<file path="config.mk">
export PLATFORM = ihp-sg13g2
export DESIGN_NAME = csr_bram_loader
export DESIGN_NICKNAME = d
export VERILOG_FILES = /design/src/rtl/csr_bram_loader.sv
export SDC_FILE = /design/constraint.sdc
export NUM_CORES = 2
export LEC_CHECK = 0
export BUFFER_PORTS_ARGS = -buffer_cell sg13g2_buf_4
export CORE_MARGIN = 25
export CORE_UTILIZATION = 56
export DETAILED_ROUTE_END_ITERATION = 8
export PLACE_DENSITY = 0.79
export SKIP_LAST_GASP = 1
export SYNTH_ARGS = -nofsm -noshare
export SYNTH_HDL_FRONTEND = slang
export SYNTH_SLANG_ARGS = --single-unit
</file>
<file path="constraint.sdc">
create_clock -name clk -period 2.8 [get_ports clk]
set_clock_uncertainty 0.1 [all_clocks]
set_input_delay 0 -clock clk [delete_from_list [all_inputs] [get_ports clk]]
set_output_delay 0 -clock clk [all_outputs]
set_load 0.05 [all_outputs]
</file>
<file path="src/rtl/csr_bram_loader.sv">
// csr_bram_loader
//   Packs a 32-bit valid/ready word stream into 512-bit CSR lines and writes
//   them to consecutive addresses of the CSR block RAM, starting at address 0.
//   It pulses done once the whole table is resident, so traversal can be
//   released only after that point.
// Ports
//   clk, reset      single clock; synchronous active-high reset
//   start           1-cycle pulse that begins a load of num_lines lines
//   num_lines       line count, sampled only on an accepted start
//   in_valid/in_ready/in_data   input word stream (word 0 -> bits [31:0])
//   bram_en/bram_we/bram_addr/bram_din   BRAM write port
//   busy            load in progress
//   done            1-cycle completion pulse
//   lines_written   lines committed since the last accepted start
//   cfg_err         sticky: invalid num_lines, or start while busy
module csr_bram_loader #(
  parameter int ADDR_W = 17,
  parameter int DATA_W = 512,
  parameter int IN_W   = 32
) (
  input  logic              clk,
  input  logic              reset,
  input  logic              start,
  input  logic [ADDR_W:0]   num_lines,
  input  logic              in_valid,
  output logic              in_ready,
  input  logic [IN_W-1:0]   in_data,
  output logic              bram_en,
  output logic              bram_we,
  output logic [ADDR_W-1:0] bram_addr,
  output logic [DATA_W-1:0] bram_din,
  output logic              busy,
  output logic              done,
  output logic [ADDR_W:0]   lines_written,
  output logic              cfg_err
);

  localparam int WPL   = DATA_W / IN_W;
  localparam int CNT_W = $clog2(WPL);

  localparam logic [ADDR_W:0]   MAX_LINES = {1'b1, {ADDR_W{1'b0}}};
  localparam logic [ADDR_W:0]   ONE_LINE  = {{ADDR_W{1'b0}}, 1'b1};
  localparam logic [CNT_W-1:0]  LAST_WORD = CNT_W'(WPL - 1);

  typedef enum logic [1:0] {
    S_IDLE,
    S_FILL,
    S_WRITE,
    S_DONE
  } state_t;

  state_t state, next_state;

  logic [ADDR_W:0]   n_lines;
  logic [ADDR_W-1:0] line_idx;
  logic [CNT_W-1:0]  word_cnt;
  logic [DATA_W-1:0] line_buf;
  logic [DATA_W-1:0] line_next;

  logic beat;
  logic start_ok;
  logic last_word;
  logic last_line;

  assign beat      = in_valid & in_ready;
  assign start_ok  = start && (num_lines != '0) && (num_lines <= MAX_LINES);
  assign last_word = (word_cnt == LAST_WORD);
  assign last_line = ((ADDR_W + 1)'(line_idx) + ONE_LINE) == n_lines;

  // Line buffer with the current beat merged in; on the final beat this is
  // the complete line and goes straight into bram_din.
  always_comb begin
    line_next = line_buf;
    line_next[word_cnt * IN_W +: IN_W] = in_data;
  end

  always_ff @(posedge clk) begin
    if (reset) state <= S_IDLE;
    else       state <= next_state;
  end

  always_comb begin
    next_state = state;
    case (state)
      S_IDLE:  if (start_ok) next_state = S_FILL;
      S_FILL:  if (beat && last_word) next_state = S_WRITE;
      S_WRITE: next_state = last_line ? S_DONE : S_FILL;
      S_DONE:  next_state = S_IDLE;
      default: next_state = S_IDLE;
    endcase
  end

  assign bram_en = (state == S_WRITE);
  assign bram_we = (state == S_WRITE);
  assign busy    = (state != S_IDLE);
  assign done    = (state == S_DONE);

  always_ff @(posedge clk) begin
    if (reset) begin
      in_ready      <= 1'b0;
      n_lines       <= '0;
      line_idx      <= '0;
      word_cnt      <= '0;
      line_buf      <= '0;
      bram_addr     <= '0;
      bram_din      <= '0;
      lines_written <= '0;
      cfg_err       <= 1'b0;
    end else begin
      // Registered ready: high exactly while the FSM sits in FILL.
      in_ready <= (next_state == S_FILL);

      case (state)
        S_IDLE: begin
          if (start) begin
            if (start_ok) begin
              n_lines       <= num_lines;
              line_idx      <= '0;
              word_cnt      <= '0;
              lines_written <= '0;
              cfg_err       <= 1'b0;
            end else begin
              cfg_err <= 1'b1;
            end
          end
        end
        S_FILL: begin
          if (beat) begin
            line_buf <= line_next;
            word_cnt <= word_cnt + CNT_W'(1);
            if (last_word) begin
              bram_addr <= line_idx;
              bram_din  <= line_next;
            end
          end
        end
        S_WRITE: begin
          lines_written <= lines_written + ONE_LINE;
          if (!last_line) line_idx <= line_idx + ADDR_W'(1);
        end
        default: ;
      endcase

      if (start && (state != S_IDLE)) cfg_err <= 1'b1;
    end
  end

endmodule

</file>
<file path="ihp-sg13g2_excerpts/config.mk">
# Some lines of ihp-sg13g2/config.mk
# A value set with ?= is a default, which the design's own settings replace.
export DONT_USE_CELLS += \
sg13g2_lgcp_1 \
sg13g2_sighold \
sg13g2_slgcp_1 \
sg13g2_dfrbp_2
export IO_PLACER_V ?= Metal2
export IO_PLACER_H ?= Metal3
export CORE_MARGIN ?= 17.5
export PLACE_DENSITY ?= 0.65
export MIN_ROUTING_LAYER    ?= Metal2
export MAX_ROUTING_LAYER    ?= Metal5
</file>
<file path="ihp-sg13g2_excerpts/tech.lef">
# Some lines of ihp-sg13g2/lef/sg13g2_tech.lef
LAYER Metal2
  TYPE ROUTING ;
  DIRECTION VERTICAL ;
  PITCH 0.48 ;
  WIDTH 0.20 ;
END Metal2
LAYER Metal3
  TYPE ROUTING ;
  DIRECTION HORIZONTAL ;
  PITCH 0.42 ;
  WIDTH 0.20 ;
END Metal3
LAYER Metal4
  TYPE ROUTING ;
  DIRECTION VERTICAL ;
  PITCH 0.48 ;
  WIDTH 0.20 ;
END Metal4
LAYER Metal5
  TYPE ROUTING ;
  DIRECTION HORIZONTAL ;
  PITCH 0.42 ;
  WIDTH 0.20 ;
END Metal5
# Some lines of ihp-sg13g2/lef/sg13g2_stdcell.lef
SITE CoreSite
  CLASS CORE ;
  SIZE 0.48 BY 3.78 ;
END CoreSite
</file>
<file path="ihp-sg13g2_excerpts/setRC.tcl">
# Some lines of ihp-sg13g2/setRC.tcl
# Resistance in kohm and capacitance in pF, per um of wire. Final timing uses extracted values instead.
set_layer_rc -layer Metal2 -resistance 2.53519E-03 -capacitance 1.69121E-04
set_layer_rc -layer Metal3 -resistance 1.54329E-03 -capacitance 1.82832E-04
set_layer_rc -layer Metal4 -resistance 6.31424E-04 -capacitance 1.66454E-04
set_layer_rc -layer Metal5 -resistance 6.84051E-04 -capacitance 8.57431E-05
set_wire_rc -signal -resistance 2.07259E-03 -capacitance 1.73072E-04
set_wire_rc -clock -resistance 2.48603E-03 -capacitance 1.44812E-04
</file>
<file path="ihp-sg13g2_excerpts/cells.lib">
/* Parts of the Liberty data used for synthesis and timing (excerpt, values as in the source).
   Cells: for some kinds of gate, the type with the most total area after synthesis. It also covers
   part of the worst setup path after layout. Some of that path's arcs have their delay table, with
   only the index points near the path's slews and loads. Of an arc's conditions, only those that
   set its delay on the path are kept. Further tables are examples, with their first few index
   points only. Other cells, attributes and tables are omitted. */
/* ihp-sg13g2/lib/sg13g2_stdcell_typ_1p20V_25C.lib */
library (sg13g2_stdcell_typ_1p20V_25C) {
  delay_model : table_lookup;
  capacitive_load_unit (1,pf);
  leakage_power_unit : "1pW";
  time_unit : "1ns";
  voltage_unit : "1V";
  input_threshold_pct_fall : 50;
  input_threshold_pct_rise : 50;
  nom_temperature : 25;
  nom_voltage : 1.2;
  output_threshold_pct_fall : 50;
  output_threshold_pct_rise : 50;
  slew_lower_threshold_pct_fall : 20;
  slew_lower_threshold_pct_rise : 20;
  slew_upper_threshold_pct_fall : 80;
  slew_upper_threshold_pct_rise : 80;
  operating_conditions (sg13g2_stdcell_typ_1p20V_25C) {
    process : 1;
    temperature : 25;
    voltage : 1.2;
  }
  lu_table_template (TIMING_DELAY_7x7ds1) {
    variable_1 : input_net_transition;
    variable_2 : total_output_net_capacitance;
  }
  power_lut_template (passive_POWER_7x1ds1) {
    variable_1 : input_transition_time;
  }
  cell (sg13g2_a21o_1) {
    area : 12.7008;
    pin (X) {
      direction : "output";
      function : "((A1*A2)+B1)";
      timing () {
        related_pin : "A1";
        timing_sense : positive_unate;
        timing_type : combinational;
        when : "!B1";
        cell_fall (TIMING_DELAY_7x7ds1) {
          index_1 ("0.0966, 0.174");
          index_2 ("0.001, 0.0234");
          values ( \
            "0.121914, 0.18623", \
            "0.142003, 0.208081" \
          );
        }
      }
    }
    pin (A1) {
      direction : "input";
      capacitance : 0.00271758;
    }
    pin (A2) {
      direction : "input";
      capacitance : 0.00280734;
    }
    pin (B1) {
      direction : "input";
      capacitance : 0.00263163;
    }
  }
  cell (sg13g2_buf_1) {
    area : 7.2576;
    pin (X) {
      direction : "output";
      function : "A";
      timing () {
        related_pin : "A";
        timing_sense : positive_unate;
        timing_type : combinational;
        cell_fall (TIMING_DELAY_7x7ds1) {
          index_1 ("0.0966, 0.174, 0.3294");
          index_2 ("0.0234, 0.039, 0.0648");
          values ( \
            "0.142136, 0.177085, 0.234525", \
            "0.163464, 0.198522, 0.256115", \
            "0.194589, 0.229552, 0.287209" \
          );
        }
      }
    }
    pin (A) {
      direction : "input";
      capacitance : 0.00226339;
    }
  }
  cell (sg13g2_dfrbpq_1) {
    area : 48.9888;
    cell_leakage_power : 510.516;
    pin (Q) {
      direction : "output";
      function : "IQ";
      timing () {
        related_pin : "CLK";
        timing_sense : non_unate;
        timing_type : rising_edge;
        cell_rise (TIMING_DELAY_7x7ds1) {
          index_1 ("0.0186, 0.0966, 0.174");
          index_2 ("0.001, 0.0234, 0.039");
          values ( \
            "0.156312, 0.221556, 0.264872", \
            "0.193883, 0.259702, 0.303134", \
            "0.219552, 0.28525, 0.328671" \
          );
        }
      }
    }
    pin (CLK) {
      direction : "input";
      capacitance : 0.00276968;
      internal_power () {
        rise_power (passive_POWER_7x1ds1) {
          index_1 ("0.0186, 0.0966, 0.174");
          values ( \
            "0.0110468, 0.0106605, 0.0106869" \
          );
        }
      }
    }
    pin (D) {
      direction : "input";
      capacitance : 0.00141962;
    }
    pin (RESET_B) {
      direction : "input";
      capacitance : 0.00508666;
    }
    ff (IQ,IQN) {
      clear : "RESET_B'";
      clocked_on : "CLK";
      next_state : "D";
    }
  }
  cell (sg13g2_nand2_1) {
    area : 7.2576;
    cell_leakage_power : 81.2456;
    pin (Y) {
      direction : "output";
      function : "!(A*B)";
    }
    pin (A) {
      direction : "input";
      capacitance : 0.00288593;
    }
    pin (B) {
      direction : "input";
      capacitance : 0.00297812;
    }
  }
  cell (sg13g2_nand4_1) {
    area : 10.8864;
    pin (Y) {
      direction : "output";
      function : "!(A*B*C*D)";
      timing () {
        related_pin : "D";
        timing_sense : negative_unate;
        timing_type : combinational;
        cell_fall (TIMING_DELAY_7x7ds1) {
          index_1 ("0.174, 0.3294");
          index_2 ("0.001, 0.0234, 0.039");
          values ( \
            "0.1265, 0.313436, 0.436884", \
            "0.15249, 0.354015, 0.480567" \
          );
        }
      }
    }
    pin (A) {
      direction : "input";
      capacitance : 0.00287103;
    }
    pin (B) {
      direction : "input";
      capacitance : 0.00301034;
    }
    pin (C) {
      direction : "input";
      capacitance : 0.00302907;
    }
    pin (D) {
      direction : "input";
      capacitance : 0.00299934;
    }
  }
  cell (sg13g2_nor2_1) {
    area : 7.2576;
    cell_leakage_power : 82.9235;
    pin (Y) {
      direction : "output";
      function : "!(A+B)";
    }
    pin (A) {
      direction : "input";
      capacitance : 0.00304068;
    }
    pin (B) {
      direction : "input";
      capacitance : 0.00291906;
    }
  }
  cell (sg13g2_nor4_2) {
    area : 21.7728;
    pin (Y) {
      direction : "output";
      function : "!(A+B+C+D)";
      timing () {
        related_pin : "A";
        timing_sense : negative_unate;
        timing_type : combinational;
        cell_rise (TIMING_DELAY_7x7ds1) {
          index_1 ("0.174, 0.3294, 0.6408");
          index_2 ("0.001, 0.0468");
          values ( \
            "0.153314, 0.431654", \
            "0.175937, 0.465974", \
            "0.202236, 0.523651" \
          );
        }
      }
    }
    pin (A) {
      direction : "input";
      capacitance : 0.00575888;
    }
    pin (B) {
      direction : "input";
      capacitance : 0.00571716;
    }
    pin (C) {
      direction : "input";
      capacitance : 0.00567206;
    }
    pin (D) {
      direction : "input";
      capacitance : 0.00553397;
    }
  }
}
</file>
The excerpt's cells in the synthesized netlist
{"cell_type": "dfrbpq_1", "n": 1070, "area_um2": 52418.0}
{"cell_type": "nand2_1", "n": 1519, "area_um2": 11024.3}
{"cell_type": "nor2_1", "n": 982, "area_um2": 7127.0}
{"cell_type": "buf_1", "n": 584, "area_um2": 4238.4}
{"cell_type": "nand4_1", "n": 13, "area_um2": 141.5}
{"cell_type": "nor4_2", "n": 3, "area_um2": 65.3}
{"cell_type": "a21o_1", "n": 5, "area_um2": 63.5}
{"cell_type": "other types (26)", "n": 1880, "area_um2": 18394.1}
{"cell_type": "all cells", "n": 6056, "area_um2": 93472.1}

Slew, load and delay along the final worst setup path
With extracted wires. A load is pins plus wire; the timer also models wire resistance, so a delay can differ from the table's value at that load.
{"block": "layout_path_start", "path_kind": "register to register", "launch_clk_at_ns": 0.4106}
{"cell_type": "dfrbpq_1", "arc": "CLK to Q", "edge_in_out": "rise to rise", "input_wire_delay_ns": 0.0000, "input_slew_ns": 0.0246, "load_pF": 0.0370, "arc_delay_ns": 0.2621}
{"cell_type": "nand4_1", "arc": "B to Y", "edge_in_out": "rise to fall", "input_wire_delay_ns": 0.0004, "input_slew_ns": 0.1551, "load_pF": 0.0429, "arc_delay_ns": 0.4578}
{"cell_type": "nor4_2", "arc": "A to Y", "edge_in_out": "fall to rise", "input_wire_delay_ns": 0.0011, "input_slew_ns": 0.4853, "load_pF": 0.0266, "arc_delay_ns": 0.3600}
{"cell_type": "nand4_1", "arc": "D to Y", "edge_in_out": "rise to fall", "input_wire_delay_ns": 0.0004, "input_slew_ns": 0.2948, "load_pF": 0.0074, "arc_delay_ns": 0.2032}
{"cell_type": "nor2b_1", "arc": "B_N to Y", "edge_in_out": "fall to fall", "input_wire_delay_ns": 0.0001, "input_slew_ns": 0.1293, "load_pF": 0.0056, "arc_delay_ns": 0.1124}
{"cell_type": "a221oi_1", "arc": "A2 to Y", "edge_in_out": "fall to rise", "input_wire_delay_ns": 0.0001, "input_slew_ns": 0.0440, "load_pF": 0.0190, "arc_delay_ns": 0.2888}
{"cell_type": "nand2_1", "arc": "A to Y", "edge_in_out": "rise to fall", "input_wire_delay_ns": 0.0001, "input_slew_ns": 0.3021, "load_pF": 0.0161, "arc_delay_ns": 0.1926}
{"cell_type": "buf_1", "arc": "A to X", "edge_in_out": "fall to fall", "input_wire_delay_ns": 0.0001, "input_slew_ns": 0.1554, "load_pF": 0.0420, "arc_delay_ns": 0.1992}
{"cell_type": "a21o_1", "arc": "A1 to X", "edge_in_out": "fall to fall", "input_wire_delay_ns": 0.0014, "input_slew_ns": 0.1357, "load_pF": 0.0052, "arc_delay_ns": 0.1442}
{"cell_type": "a21oi_1", "arc": "A1 to Y", "edge_in_out": "fall to rise", "input_wire_delay_ns": 0.0000, "input_slew_ns": 0.0335, "load_pF": 0.0024, "arc_delay_ns": 0.0604}
{"block": "layout_capture", "arrival_time_ns": 2.6950, "required_ns": 2.9832, "setup_slack_ns": 0.2882}

==> results_dict.tcl <==
set metrics [dict create \
    min_path_type "in -> reg" \
    combPwrFrac 0.020 \
    port_buffers 606 \
    drive_gt1_frac 0.107 \
    relSlewSlack 0.714 \
    leakage_nw 3590 \
    clkTransAtPathRegs_ns 0.02 \
    multiInputGateArea_sq_um 35700 \
    rows 107 \
    tapcell.inserted 0 \
    ys_ff_latch 1070 \
    slew_violations 0 \
    crit_type "reg -> reg" \
    core_sq_um 165000 \
    antenna_found_initial 0 \
    dieWidth_um 459 \
    cts_root_buf "buf_16" \
    start_util 0.566 \
    fin_crit_sh 0.897 \
    ys_seq_area_frac 0.561 \
    drtPass1Iterations 7 \
    grt_usage 0.157 \
    cts.sinks 1070 \
    swShare 0.150 \
    routedWlPerCell_um 32.2 \
    cts_tree "done" \
    dieArea_sq_um 210000 \
    min-delay-start "num_lines[3]" \
    clock.fmax_mhz 398 \
    num-nets-final 8163 \
    worst_setup_path_start_kind "flop" \
    seq_power_share 0.573 \
    ys_warn_count 1 \
    violations "max-fanout violations" \
    avgSynthCellArea_sq_um 15.4 \
    cp-startpoint "line_idx[1]$_SDFFE_PP0P_" \
    worstPathMaxFanout 8 \
    netlist_area_sq_um 93500 \
    antenna_left 0 \
    dr_wl_metal3_um 119000 \
    intPower_w 0.0307 \
    clockBufferDepth 4 \
    rr_worst_depth 9 \
    pwr-share-clk 0.407 \
    ios 607 \
    hold_violations 0 \
    cts_made_buffers 183 \
    clk_latency_ns 0.41 \
    ys_types 33 \
    switchingPower_w 0.00545 \
    rr_endpoint "line_idx[1]$_SDFFE_PP0P_" \
    grt_max_degree 17 \
    dr_wl_metal4_um 17400 \
    ff_latch_area_sq_um 52400 \
    rsz0062_at_grt "no" \
    synth_top_flop_cell "dfrbpq_1" \
    hold_end "n_lines[3]$_SDFFE_PP0P_" \
    status "finished with violations" \
    netlist_instances 6056 \
    finalNonFillerCells 8114 \
    cp.required_ns 2.98 \
    antenna_cells 0 \
    fillers 7281 \
    setup_violations 0 \
    finalWeightedCongestion 0.583 \
    dp_hpwl_um 204000 \
    endpoint_kind "flop" \
    peakVddDrop_v 0.0202 \
    wirelength_um 262000 \
    hold_depth 4 \
    die-height_um 459 \
    final.setup.tns_ns 0 \
    grt_pass1_vias 46900 \
    synth_top_area_share 0.561 \
    areaGrowthSynthToFinish_pct 29.0 \
    numPlacedInstances 7846 \
    wl_metal2_um 125000 \
    viasPerCell 5.94 \
    yosysMostFrequentCell "nand2_1" \
    drt_first_iter_violations 3968 \
    powerDensity_nw_per_um2 300 \
    htree_levels 5 \
    maxCapViolCount 0 \
    fin_crit_ns 2.51 \
    r2r_slack_ns 0.29 \
    synth_area_leaders "dfrbpq_1 56%, nand2_1 12%, nor2_1 7.6%, a21oi_1 6.6%, buf_1 4.5%" \
    p_total_w 0.0362 \
    crit_arrival_ns 2.69 \
    grt_pass1_wl_um 376000 \
    synth_area_leader_cell "dfrbpq_1" \
    worst_pin_slew_ns 0.716 \
    drv_fanout 1 \
    synthTopCellsByCount "1519 x nand2_1, 1070 x dfrbpq_1, 982 x nor2_1" \
    drc 0 \
    grt_overflow 0 \
    cts_resized 0 \
    reg2reg_from "line_idx[1]$_SDFFE_PP0P_" \
    vias 48200 \
]
[critical path, stage by stage, from the launching register on]
cell      delay, ns
dfrbpq_1       0.26
nand4_1        0.46
nor4_2         0.36
nand4_1        0.20
nor2b_1        0.11
a221oi_1       0.29
nand2_1        0.19
buf_1          0.20
a21o_1         0.14
a21oi_1        0.06
[repair_timing]
item	CTS	global route
hold buffers	78	0
setup buffers	0	0
hold endpoints to repair	389	0
[registers in the layout, summed over array words and instances (netlist names)]
register       cells
lines_written     18
line_idx          17
bram_din         512
line_buf         480
cfg_err            1
in_ready           1
state              2
n_lines           18
word_cnt           4
bram_addr         17
[worst max path at each step]
stage / to / slack, ns / depth (start not counted)
floorplan: lines_written[17]$_SDFFE_PP0P_ / 0.82 / 14
global placement: line_idx[1]$_SDFFE_PP0P_ / 0.54 / 9
detailed placement: line_idx[1]$_SDFFE_PP0P_ / 0.40 / 9
CTS: line_idx[1]$_SDFFE_PP0P_ / 0.39 / 9
global route: line_idx[1]$_SDFFE_PP0P_ / 0.10 / 9
finish: line_idx[1]$_SDFFE_PP0P_ / 0.29 / 9
[cell type report]
cell class | instances | area share
Clock buffer | 189 | 0.0711
Tie cell | 1070 | 0.0644
Multi-Input combinational cell | 4293 | 0.296
Timing Repair Buffer | 1471 | 0.133
Sequential cell | 1070 | 0.435
Inverter | 20 | 0.000918
Clock inverter | 1 | 0.0000602
[through the flow]
step | worst slack [ns] | hold WS [ns] | utilization | cell area, sq um
after global routing | 0.101 | 0.0273 | 0.731 | 121000
after detailed placement | 0.397 | 0.0779 | 0.671 | 111000
after global placement | 0.542 | 0.0743 | 0.671 | 111000
after floorplan | 0.819 | 0.00576 | - | 101000
final | 0.288 | 0.0998 | 0.731 | 121000
after CTS | 0.388 | 0.00198 | 0.731 | 121000
[routing by layer]
layer,vias up,global-route usage,part of all wire
Metal1,23500,-,-
Metal2,22600,0.372,0.48
Metal3,2023,0.256,0.45
Metal4,33,0.0114,0.067
Metal5,-,0,0.0011
[placed cells by master, fill, tap and decap left out, types with 19 or more instances in the layout]
master / count
buf_1: 717
buf_4: 614
buf_2: 56
dlygate4sd3_1: 78
tiehi: 1070
nor3_1: 434
nand3_1: 22
mux2_1: 101
nand2_1: 1519
a21oi_1: 684
inv_1: 19
nand2b_1: 45
and2_1: 51
dfrbpq_1: 1070
o21ai_1: 352
nor2_1: 982
buf_16: 189
[power by group through the flow]
| stage | Sequential [W] | Clock (W) | Combinational, W |
|---|---|---|---|
| final | 0.0207 | 0.0147 | 0.000728 |
| after global routing | 0.0207 | 0.0152 | 0.000798 |
| after global placement | 0.0209 | 0 | 0.000602 |
| after detailed placement | 0.0209 | 0 | 0.000605 |
| after floorplan | 0.0209 | 0 | 0.000379 |
| after CTS | 0.0207 | 0.0146 | 0.000677 |
[cells by family (layout without fill, tap and decap cells)]
logic type	after synthesis	in the layout	share of synthesized area
other cells	1	1070	0.0000776
buf+inv	692	1681	0.0574
compound gates	1053	1053	0.103
flops	1070	1070	0.561
xor+xnor	17	17	0.00264
simple gates	3122	3122	0.257
mux	101	101	0.0196
Note: power is estimated with default switching activity, not from simulation.
